$ cat src/rtl/mul_pkg.sv
// Shared types and sizing helpers for the sequential shift-add multiplier.
package mul_pkg;

    typedef enum logic [1:0] {IDLE, RUN, DONE} mul_state_t;

    // Width of a down-counter that must hold the value n.
    function automatic int unsigned cnt_w(input int unsigned n);
        return $clog2(n + 1);
    endfunction

endpackage

$ cat src/rtl/mul_aq_reg.sv
// Accumulator datapath {A,Q} plus multiplicand M: loads operands and performs one add/shift per step.
// BOOTH_SIGNED_EN selects two's complement Booth radix-2 steps instead of unsigned shift-add.
module mul_aq_reg
    import mul_pkg::*;
#(
    parameter int unsigned N = 8
) (
    input  logic             clock,
    input  logic             resetn,
    input  logic             load,
    input  logic             step,
    input  logic [N-1:0]     multiplicand,
    input  logic [N-1:0]     multiplier,
    output logic [2*N-1:0]   product
);

    logic [N-1:0] m_q;
    logic [N-1:0] a_q;
    logic [N-1:0] q_q;

`ifdef BOOTH_SIGNED_EN
    logic         q1_q;
    logic [N:0]   a_ext;
    logic [N:0]   m_ext;
    logic [N:0]   r;

    // Booth decode on {Q[0],q_1}; the N+1 bit result keeps the true sign for the arithmetic shift.
    always_comb begin
        a_ext = {a_q[N-1], a_q};
        m_ext = {m_q[N-1], m_q};
        r     = a_ext;
        case ({q_q[0], q1_q})
            2'b01:   r = a_ext + m_ext;
            2'b10:   r = a_ext - m_ext;
            default: r = a_ext;
        endcase
    end

    always_ff @(posedge clock or negedge resetn) begin
        if (!resetn) begin
            m_q  <= '0;
            a_q  <= '0;
            q_q  <= '0;
            q1_q <= 1'b0;
        end else if (load) begin
            m_q  <= multiplicand;
            q_q  <= multiplier;
            a_q  <= '0;
            q1_q <= 1'b0;
        end else if (step) begin
            {a_q, q_q, q1_q} <= {r[N], r[N-1:0], q_q};
        end
    end
`else
    logic [N:0] s;

    // Carry lands in s[N] and is shifted straight into A, so no separate C flop is kept.
    always_comb begin
        s = {1'b0, a_q};
        if (q_q[0]) begin
            s = {1'b0, a_q} + {1'b0, m_q};
        end
    end

    always_ff @(posedge clock or negedge resetn) begin
        if (!resetn) begin
            m_q <= '0;
            a_q <= '0;
            q_q <= '0;
        end else if (load) begin
            m_q <= multiplicand;
            q_q <= multiplier;
            a_q <= '0;
        end else if (step) begin
            {a_q, q_q} <= {s, q_q[N-1:1]};
        end
    end
`endif

    assign product = {a_q, q_q};

endmodule

$ cat src/rtl/seq_shift_add_mul.sv
// Iterative N-bit multiplier with valid/ready handshakes; one add/shift step per clock.
// Build with BOOTH_SIGNED_EN for two's complement operands and product.
module seq_shift_add_mul
    import mul_pkg::*;
#(
    parameter int unsigned N = 8
) (
    input  logic             clock,
    input  logic             resetn,
    input  logic             in_valid,
    output logic             in_ready,
    input  logic [N-1:0]     multiplicand,
    input  logic [N-1:0]     multiplier,
    output logic             out_valid,
    input  logic             out_ready,
    output logic [2*N-1:0]   product
);

    localparam int unsigned CW = cnt_w(N);

    mul_state_t    state;
    mul_state_t    state_next;
    logic [CW-1:0] count;
    logic          load;
    logic          step;

    // State register; handshake flags are registered from the next state.
    always_ff @(posedge clock or negedge resetn) begin
        if (!resetn) begin
            state     <= IDLE;
            in_ready  <= 1'b1;
            out_valid <= 1'b0;
            count     <= '0;
        end else begin
            state     <= state_next;
            in_ready  <= (state_next == IDLE);
            out_valid <= (state_next == DONE);
            if (load) begin
                count <= CW'(N);
            end else if (step) begin
                count <= count - CW'(1);
            end
        end
    end

    always_comb begin
        state_next = state;
        load       = 1'b0;
        step       = 1'b0;
        case (state)
            IDLE: begin
                if (in_valid) begin
                    load       = 1'b1;
                    state_next = RUN;
                end
            end
            RUN: begin
                step = 1'b1;
                if (count == CW'(1)) begin
                    state_next = DONE;
                end
            end
            DONE: begin
                if (out_ready) begin
                    state_next = IDLE;
                end
            end
            default: state_next = IDLE;
        endcase
    end

    mul_aq_reg #(.N(N)) u_aq (
        .clock        (clock),
        .resetn       (resetn),
        .load         (load),
        .step         (step),
        .multiplicand (multiplicand),
        .multiplier   (multiplier),
        .product      (product)
    );

endmodule
$ cat config.mk
export PLATFORM = asap7
export DESIGN_NAME = seq_shift_add_mul
export DESIGN_NICKNAME = d
export VERILOG_FILES = /design/src/rtl/mul_pkg.sv /design/src/rtl/mul_aq_reg.sv /design/src/rtl/seq_shift_add_mul.sv
export SDC_FILE = /design/constraint.sdc
export NUM_CORES = 1
export LEC_CHECK = 0
export BUFFER_PORTS_ARGS = -buffer_cell BUFx2_ASAP7_75t_R
export CORE_UTILIZATION = 51
export CORNER = BC
export CTS_CLUSTER_SIZE = 14
export DETAILED_ROUTE_END_ITERATION = 12
export PLACE_DENSITY = 0.87
export SLEW_MARGIN = 10
export SYNTH_ARGS = -nofsm -noshare
export SYNTH_HDL_FRONTEND = slang
export SYNTH_SLANG_ARGS = --single-unit
export TNS_END_PERCENT = 10
$ cat constraint.sdc
# times in ps, capacitances in fF
create_clock -name clock -period 225 [get_ports clock]
set_input_delay 22.5 -clock clock [delete_from_list [all_inputs] [get_ports clock]]
set_output_delay 22.5 -clock clock [all_outputs]
set_load 1 [all_outputs]
==> metrics.md, run 1 <==
| Metric | Value |
|---|---|
| # rows | 27 |
| Yosys top cell by area | DFFASRHQNx1 |
| Multi-input logic area | 14.5 um2 |
| Post-route ant nets | 0 |
| Yosys cell types | 33 |
| Pre-CTS WS | 5.62 ps |
| VDD IR max | 7930 uV |
| Count leader, synth | DFFASRHQNx1 |
| DRT Wirelength | 546 um |
| Worst reg-to-reg path cell count | 8 |
| First-pass GRT wire length | 896 um |
| CP max FO | 3 |
| FFs w/ async S/R, synth | 100% |
| H-tree levels | 2 |
| Worst skew pair latency | 37 ps |
| Power Total | 1.50 mW |
| P&R area growth vs syn | 23.4% |
| Starting DRT DRC Count | 67 |
| Die footprint | 90.3 um2 |
| Status | finished clean |
| Hold Crit Endpoint | u_aq.m_q[7] |
| Fillcell total | 298 |
| DR WL/cell | 1.63 um |
| HP Class | in2reg |
| Die X | 9.50 um |
| Synthesized area per cell | 0.142 um2 |
| Largest net degree at the start of global routing | 32 |
| Main synth FF type | DFFASRHQNx1 |
| Core area | 54.3 um2 |
| Worst hold path startpoint | multiplicand[7] |
| Cell Chain, Critical Path | INVx1 -> FAx1 -> MAJx2 -> OA221x2 -> OR2x2 -> MAJx2 -> OR3x1 -> NAND2x1 |
| Grt ovf | 0 |
| All-Layer GR Usage | 7.86% |
| Synth warn | 1 |
| Sequential element share of the synthesized area | 40.9% |
| Actual slew at the worst max-slew pin | 98.0 ps |
| Final Wtd Congestion | 0.540 |
| Final hold viol count | 0 |
| Hold Crit Depth | 3 |
| Placed cell areas | 33.9 um2 |
| Largest cells by area after synthesis | DFFASRHQNx1 (41%), AO21x1 (4.9%), AO22x1 (3.7%) |
| Crit-path max cell delay | 47 ps |
| Required time of the critical path | 248 ps |
| Clk root buf | BUFx2 |
| Critical Path Slowest Stage Cell | DFFASRHQNx1 |
| Setup Total Neg Slack | 0 ps |
| Post-Syn Instances | 202 |
| HPWL Detailed | 400 um |
| Final setup fails | 0 |
| CTS buffer count | 5 |
| Max clock buf depth | 2 |
| R2r startpoint | u_aq.m_q[1] |
| Static leakage | 16.6 nW |
| Pwr dens | 42300 nW/um2 |
| Starting Density | 52.8% |
| Post-Syn Area | 28.7 um2 |
| CTS sink cnt | 31 |
| Max-slew violations | 0 |
| Share of cells above drive strength 1 | 37.2% |
| IO Port Bufs | 37 |
| # Max-Cap Violations | 0 |
| M3 routed WL | 269 um |
| WHS | 6.99 ps |
| Synth Register Bits | 31 |
| Die H | 9.50 um |
| Detailed Routing Iterations Pass 1 | 4 |
| Slew headroom | 69.4% |
| M4 routed WL | 61 um |
| Most instantiated cells after synthesis | DFFASRHQNx1 (31), INVx1 (23), AO21x1 (16), NOR2x1 (12) |
| Via count | 2223 |
| Design area | 35.4 um2 |
| R2R Path End | u_aq.a_q[7] |
| Detailed-route DRC error count | 0 |
| Highest clock rate | 4560 MHz |
| Share of the synthesized area in the top cell type | 40.9% |
| Drt via density | 6.62 |
| Clock-pin slew on the worst setup and hold paths | 22 ps |
| RSZ-0062 raised after global routing | no |
| M2 WL | 183 um |
| Sequential cell area | 11.8 um2 |
| Most common cell on crit path | MAJx2 |
| IO Pins | 38 |
| Crit end category | flip-flop |
| Vias in the first global route | 2037 |
| Fin crit share | 97.5% |
| CP Launch Type | flip-flop |
| Min cycle time layout | 219 ps |
| WS Path Type | reg2reg |
| CP arrival | 243 ps |
| FF-to-FF setup slack | 6 ps |
| CTS tree | built |
| Final Net Count | 302 |
| Final worst-path setup slack | 5.53 ps |
| Ant. Diodes | 0 |
| Clock Skew | 3.47 ps |
## layout by cell type, fill, tap and decap left out, drive strengths merged, types with 9 or more instances in the layout
master / count
OA21: 9
INV: 23
NOR2: 12
AO21: 16
OR3: 11
AND3: 9
TIEHI: 31
BUF: 67
DFFASRHQN: 31
## metal layers
layer / track usage, % / vias to the layer above / part of all wire [%]
M3: 15.2 / 178 / 49
M2: 17.4 / 1185 / 34
M1: - / 824 / -
M6: 0 / 0 / 0
M5: 3.41 / 0 / 5.7
M7: 0 / - / 0
M4: 2.48 / 36 / 11
## power by group
part | total, mW | leakage [nW] | internal [mW] | switching [mW]
combinational | 0.889 | 12.5 | 0.485 | 0.405
sequential | 0.470 | 3.52 | 0.340 | 0.130
clock | 0.140 | 0.533 | 0.0709 | 0.0687
## worst max-delay path by stage
stage / startpoint / to
6_report: u_aq.m_q[1] / u_aq.a_q[7]
5_1_grt: u_aq.m_q[1] / u_aq.a_q[7]
4_1_cts: u_aq.m_q[1] / u_aq.a_q[7]
3_5_place_dp: u_aq.m_q[1] / u_aq.a_q[5]
3_3_place_gp: u_aq.m_q[1] / u_aq.a_q[7]
2_1_floorplan: u_aq.m_q[0] / u_aq.a_q[7]
## stage by stage
stage / util [%] / cells
2_1_floorplan: - / 232
3_3_place_gp: 62.4 / 318
3_5_place_dp: 62.4 / 318
4_1_cts: 65.0 / 335
5_1_grt: 65.2 / 336
6_report: 65.2 / 336
## flip-flops by register name (all words and copies together), names as in the netlist
name       count
count          4
in_ready       1
out_valid      1
u_aq.q_q       8
u_aq.a_q       8
u_aq.m_q       8
state          1
## kinds of logic (layout without fill, tap and decap cells)
family / count (synthesis) / count (layout) / share of synthesized area [%]
AO/OA/AOI/OAI: 68 / 68 / 28.3
AND/OR/NAND/NOR: 50 / 50 / 15.3
buffers and inverters: 40 / 90 / 8.48
flip-flops: 31 / 31 / 40.9
XOR/XNOR: 8 / 8 / 4.67
adder cells (fa/ha/maj): 4 / 4 / 2.08
other: 1 / 31 / 0.152
## what timing repair did
| item | CTS | global route |
|---|---|---|
| setup buffers | 0 | 1 |
| setup endpoints to repair | 0 | 2 |
| hold buffers | 9 | 0 |
| resized for setup | 0 | 1 |
| endpoints found under the hold margin | 10 | 0 |
## worst max-delay path, delay by kind of cell (launching register included)
family	cells	cell delay [ps]
AO/OA/AOI/OAI	1	23
adder cells (fa/ha/maj)	3	67
buffers and inverters	1	17
flip-flops	1	47
AND/OR/NAND/NOR	3	51
## area by class of cell
type / instances / area share (%)
repair buffers: 59 / 12.7
multi-input cells: 130 / 40.9
inverters: 23 / 2.88
well taps: 54 / 4.45
tie cells: 31 / 3.83
flip-flops and latches: 31 / 33.2
clock buffers: 8 / 2.10
Note: power is estimated with default switching activity, not from simulation.
==> run 2, diff against run 1 <==
- CORE_ASPECT_RATIO: default -> 0.5
==> metrics.md, run 2 (same netlist as run 1, synthesis figures left out) <==
| Metric | Value |
|---|---|
| Final setup fails | 0 (unchanged) |
| RSZ-0062 raised after global routing | no |
| Cell Chain, Critical Path | INVx1 -> FAx1 -> MAJx2 -> OA221x2 -> OR2x2 -> MAJx2 -> OR3x1 -> NAND2x1 |
| Worst reg-to-reg path cell count | 8 (unchanged) |
| Most common cell on crit path | MAJx2 |
| # rows | 19 (-30%) |
| R2r startpoint | u_aq.a_q[1] |
| P&R area growth vs syn | 22.4% |
| Fillcell total | 279 (-6.4%) |
| Max-slew violations | 0 (unchanged) |
| Core area | 54.3 um2 (about the same) |
| Final Net Count | 303 (+0.33%) |
| Clock-pin slew on the worst setup and hold paths | 22 ps (about the same) |
| Dpl cells | 303 (-4.7%) |
| First-pass GRT wire length | 912 um (+1.8%) |
| Crit-path max cell delay | 46 ps (-2 ps) |
| Die X | 12.6 um (+33%) |
| H-tree levels | 2 (unchanged) |
| Crit end category | flip-flop |
| Most frequent cells in the layout | BUFx2 (52), DFFASRHQNx1 (31), TIEHIx1 (31) |
| Placed cell areas | 33.6 um2 (-0.95%) |
| Max clock buf depth | 2 (unchanged) |
| WHS | 6.73 ps (-0.261 ps) |
| Drt via density | 6.75 (+2.1%) |
| Min cycle time layout | 220 ps (+0.562 ps) |
| DRT Wirelength | 570 um (+4.4%) |
| Critical Path Slowest Stage Cell | DFFASRHQNx1 |
| Final hold viol count | 0 (unchanged) |
| Finished Layout Cells | 321 (-4.5%) |
| Worst skew pair latency | 38 ps (about the same) |
| CP max FO | 2 (-1) |
| Starting Density | 52.9% (about the same) |
| Post-route ant nets | 0 (unchanged) |
| # Max-Cap Violations | 0 (unchanged) |
| Highest clock rate | 4540 MHz (-0.26%) |
| Share of cells above drive strength 1 | 37.5% (+0.22 points) |
| Top flop regs | u_aq.a_q x8, u_aq.m_q x8, u_aq.q_q x8 |
| WS Path Type | reg2reg |
| Actual slew at the worst max-slew pin | 100 ps (+2.33 ps) |
| CTS tree | built |
| Die footprint | 92.1 um2 (+2.0%) |
| Clock Skew | 3.37 ps (-0.104 ps) |
| R2R Path End | u_aq.a_q[7] |
| Ant. Diodes | 0 (unchanged) |
| All-Layer GR Usage | 7.76% (-0.11 points) |
| Detailed Routing Iterations Pass 1 | 3 (-1) |
| IO Port Bufs | 37 (unchanged) |
| CP arrival | 246 ps (+3 ps) |
| IO Pins | 38 (unchanged) |
| CTS sink cnt | 31 (unchanged) |
| Slew headroom | 68.6% (-0.73 points) |
| CP Launch Type | flip-flop |
| Hold Crit Depth | 3 (unchanged) |
| Starting DRT DRC Count | 76 (+13%) |
| Die H | 7.31 um (-23%) |
| Detailed-route DRC error count | 0 (unchanged) |
| Clk root buf | BUFx2 |
| Setup Total Neg Slack | 0 ps (unchanged) |
| Required time of the critical path | 251 ps (+2 ps) |
| Worst hold path startpoint | multiplicand[2] |
| CTS buffer count | 5 (unchanged) |
| Vias in the first global route | 2101 (+3.1%) |
| Pwr dens | 43100 nW/um2 (+1.8%) |
| Design area | 35.1 um2 (-0.78%) |
| Status | finished clean |
| Via count | 2168 (-2.5%) |
| VDD IR max | 15500 uV (+95%) |
| HP Class | in2reg |
| FF-to-FF setup slack | 5 ps (about the same) |
| HPWL Detailed | 419 um (+4.7%) |
| Commonest non-fill, non-tap cell in the layout | BUFx2 |
| DR WL/cell | 1.78 um (+9.3%) |
| Final Wtd Congestion | 0.546 (+1.1%) |
| Grt ovf | 0 (unchanged) |
| Largest net degree at the start of global routing | 32 (unchanged) |
| Fin crit share | 97.8% (+0.25 points) |
| Static leakage | 16.8 nW (+1.0%) |
| Hold Crit Endpoint | u_aq.m_q[2] |
-- run 2: worst max path at each step --
stage	startpoint	to	slack, ps	depth (start not counted)
2_1_floorplan	u_aq.m_q[0]	u_aq.a_q[7]	5	8
3_3_place_gp	u_aq.m_q[1]	u_aq.a_q[7]	10	8
3_5_place_dp	u_aq.m_q[1]	u_aq.a_q[7]	5	8
4_1_cts	u_aq.m_q[1]	u_aq.a_q[7]	2	8
5_1_grt	u_aq.a_q[1]	u_aq.a_q[5]	0.7	8
6_report	u_aq.a_q[1]	u_aq.a_q[7]	5	8
-- run 2: what timing repair did --
action	4_1_cts	5_1_grt
setup endpoints to repair	0	2
hold buffers	9	0
endpoints found under the hold margin	12	0
setup buffers	0	1
gates resized for setup	0	1
-- run 2: cell type report --
class | count | area [um2] | area share (%)
Sequential cell | 31 | 11.8 | 33.4
Tie cell | 31 | 1.36 | 3.86
Inverter | 23 | 1.02 | 2.90
Timing Repair Buffer | 60 | 4.64 | 13.2
Clock buffer | 8 | 0.787 | 2.24
Tap cell | 38 | 1.11 | 3.15
Multi-Input combinational cell | 130 | 14.5 | 41.2
-- run 2: routing by layer --
metal	wire length [um]	vias to the layer above	global-route usage, %
M1	-	827	-
M2	200	1165	15.9
M3	283	139	16.4
M4	53	37	2.56
M5	32	0	3.16
M6	0	0	0
M7	0	-	0
-- run 2: through the flow --
stage	power (mW)	setup slack, ps	util (%)
CTS	1.50	1.74	64.5
floorplan	1.22	4.85	-
finish	1.51	4.97	64.7
detailed placement	1.36	5.37	61.9
global route	1.56	0.744	64.7
global placement	1.34	9.51	61.9
-- run 2: critical path, delay by kind of cell (launching register included) --
family | cells | cell delay (ps)
adders and majority gates | 3 | 70
AOI/OAI and AO/OA | 1 | 23
buffers and inverters | 1 | 16
DFF | 1 | 46
and+or+nand+nor | 3 | 52
-- run 2: report_power, final --
part / leakage (nW) / internal [mW] / switching, mW
clock network: 0.565 / 0.0752 / 0.0722
registers: 3.52 / 0.340 / 0.127
logic: 12.7 / 0.489 / 0.410
==> run 3, diff against run 2 <==
- CORE_UTILIZATION: 51 -> 53
- CTS_BUF_LIST: default -> BUFx4_ASAP7_75t_R BUFx8_ASAP7_75t_R
- PLACE_DENSITY: 0.87 -> 0.89
==> metrics.md, run 3 (same netlist as run 1, synthesis figures left out) <==
| Metric | Value |
|---|---|
| Status | finished clean |
| Clock-pin slew on the worst setup and hold paths | 15 ps (-7 ps) |
| Via count | 2247 (+3.6%) |
| Detailed-route DRC error count | 0 (unchanged) |
| IO Pins | 38 (unchanged) |
| Setup Total Neg Slack | 0 ps (unchanged) |
| Crit end category | flip-flop |
| Finished Layout Cells | 317 (-1.2%) |
| Die footprint | 89.4 um2 (-3.0%) |
| Pwr dens | 43900 nW/um2 (+1.9%) |
| Clock Skew | 1.92 ps (-1.44 ps) |
| GR peak layer | M2 |
| Largest net degree at the start of global routing | 32 (unchanged) |
| Core area | 50.4 um2 (-7.2%) |
| Dpl cells | 299 (-1.3%) |
| VDD IR max | 15000 uV (-3.0%) |
| Highest clock rate | 4600 MHz (+1.1%) |
| Drt via density | 7.09 (+5.0%) |
| Die H | 7.20 um (-1.4%) |
| Sequential cell area | 11.8 um2 (unchanged) |
| DR WL/cell | 1.91 um (+7.5%) |
| DRT Wirelength | 605 um (+6.1%) |
| Starting Density | 57.0% (+4.1 points) |
| CTS sink cnt | 31 (unchanged) |
| HPWL Detailed | 440 um (+5.0%) |
| All-Layer GR Usage | 8.69% (+0.93 points) |
| Worst skew pair latency | 41 ps (+3 ps) |
| Die X | 12.4 um (-1.6%) |
| Final hold viol count | 0 (unchanged) |
| Final Wtd Congestion | 0.563 (+3.0%) |
| Max-slew violations | 0 (unchanged) |
| First-pass GRT wire length | 983 um (+7.8%) |
| Fin crit share | 96.7% (-1.1 points) |
| Max clock buf depth | 2 (unchanged) |
| Fillcell total | 232 (-17%) |
| CP arrival | 254 ps (+9 ps) |
| Actual slew at the worst max-slew pin | 105 ps (+4.49 ps) |
| Power Total | 1.54 mW (+1.6%) |
| HP Class | in2reg |
| Final Net Count | 301 (-0.66%) |
| # rows | 18 (-1) |
| Grt ovf | 0 (unchanged) |
| Ant. Diodes | 0 (unchanged) |
| Detailed Routing Iterations Pass 1 | 4 (+1) |
| Top flop regs | u_aq.a_q x8, u_aq.m_q x8, u_aq.q_q x8 |
| Multi-input logic area | 14.5 um2 (unchanged) |
| Placed cell areas | 33.3 um2 (-0.87%) |
| RSZ-0062 raised after global routing | no |
| CTS tree | built |
| Static leakage | 16.7 nW (-0.21%) |
| WHS | 5.43 ps (-1.30 ps) |
| Slew headroom | 67.2% (-1.4 points) |
| Starting DRT DRC Count | 80 (+5.3%) |
| Commonest non-fill, non-tap cell in the layout | BUFx2 |
| H-tree levels | 2 (unchanged) |
| Share of cells above drive strength 1 | 37.0% (-0.45 points) |
| Required time of the critical path | 262 ps (+11 ps) |
| Grt M3 use | 17.8% (+1.4 points) |
| Clk root buf | BUFx4 |
| IO Port Bufs | 37 (unchanged) |
| CTS buffer count | 5 (unchanged) |
| CP max FO | 3 (+1) |
| P&R area growth vs syn | 22.0% |
| Min cycle time layout | 218 ps (-2.44 ps) |
| Most frequent cells in the layout | BUFx2 (46), DFFASRHQNx1 (31), TIEHIx1 (31) |
| # Max-Cap Violations | 0 (unchanged) |
| CP Launch Type | flip-flop |
| Vias in the first global route | 2162 (+2.9%) |
| Grt M4 use | 2.85% (+0.29 points) |
| WS Path Type | reg2reg |
| Final setup fails | 0 (unchanged) |
| Design area | 35.0 um2 (-0.33%) |
| Post-route ant nets | 0 (unchanged) |
| GR Layer Usage M2 | 18.7% (+2.7 points) |
-- run 3: changes by cell type in the layout (fill, tap and decap cells not counted), sizes merged --
cell  change
BUF       -2
-- run 3: what timing repair did --
| item | in CTS | in global routing |
|---|---|---|
| hold buffers | 9 | 0 |
| setup buffers | 0 | 1 |
| setup endpoints to repair | 0 | 2 |
| resized for setup | 0 | 1 |
| hold endpoints to repair | 24 | 0 |
-- run 3: final timing paths --
path | end | slack (ps) | depth (start not counted) | start
hold reg to reg | u_aq.q_q[7] | 49 | 2 | u_aq.q_q[7]
hold / removal | u_aq.m_q[7] | 5 | 3 | multiplicand[7]
min in group asynchronous | count[3] | 8 | 2 | resetn
max in group asynchronous | in_ready | 174 | 2 | resetn
setup / recovery | u_aq.a_q[5] | 7 | 8 | u_aq.m_q[1]
setup reg to reg | u_aq.a_q[5] | 7 | 8 | u_aq.m_q[1]
-- run 3: metal layers --
layer  up-vias  wire (um)  part of all wire (%)
M1         823          -                     -
M2        1218        193                    32
M3         177        302                    50
M4          29         76                    13
M5           0         33                   5.5
M6           0          0                     0
M7           -          0                     0
-- run 3: where the power goes --
| group | internal (mW) | switching, mW |
|---|---|---|
| logic | 0.482 | 0.412 |
| registers | 0.341 | 0.129 |
| clock network | 0.103 | 0.0708 |
| total | 0.927 | 0.611 |
-- run 3: worst max-delay path, stage by stage (launching register included) --
cell and delay (ps):
DFFASRHQNx1 46, INVx1 17, FAx1 20, MAJx2 27
OA221x2 23, OR2x2 20, XNOR2x1 18, OR3x1 22
AO32x1 21
-- run 3: cell type report --
cell class / count / area share [%]
clock buffer: 8 / 2.75
inverter: 23 / 2.91
multi-input combinational: 130 / 41.3
sequential: 31 / 33.6
tap: 36 / 3.00
tie: 31 / 3.87
timing repair buffer: 58 / 12.6
-- run 3: through the flow --
step,utilization [%],setup slack (ps)
final,69.5,7.40
after global routing,69.5,4.13
after CTS,69.3,2.98
after detailed placement,66.1,4.82
after global placement,66.1,9.37
after floorplan,-,4.85
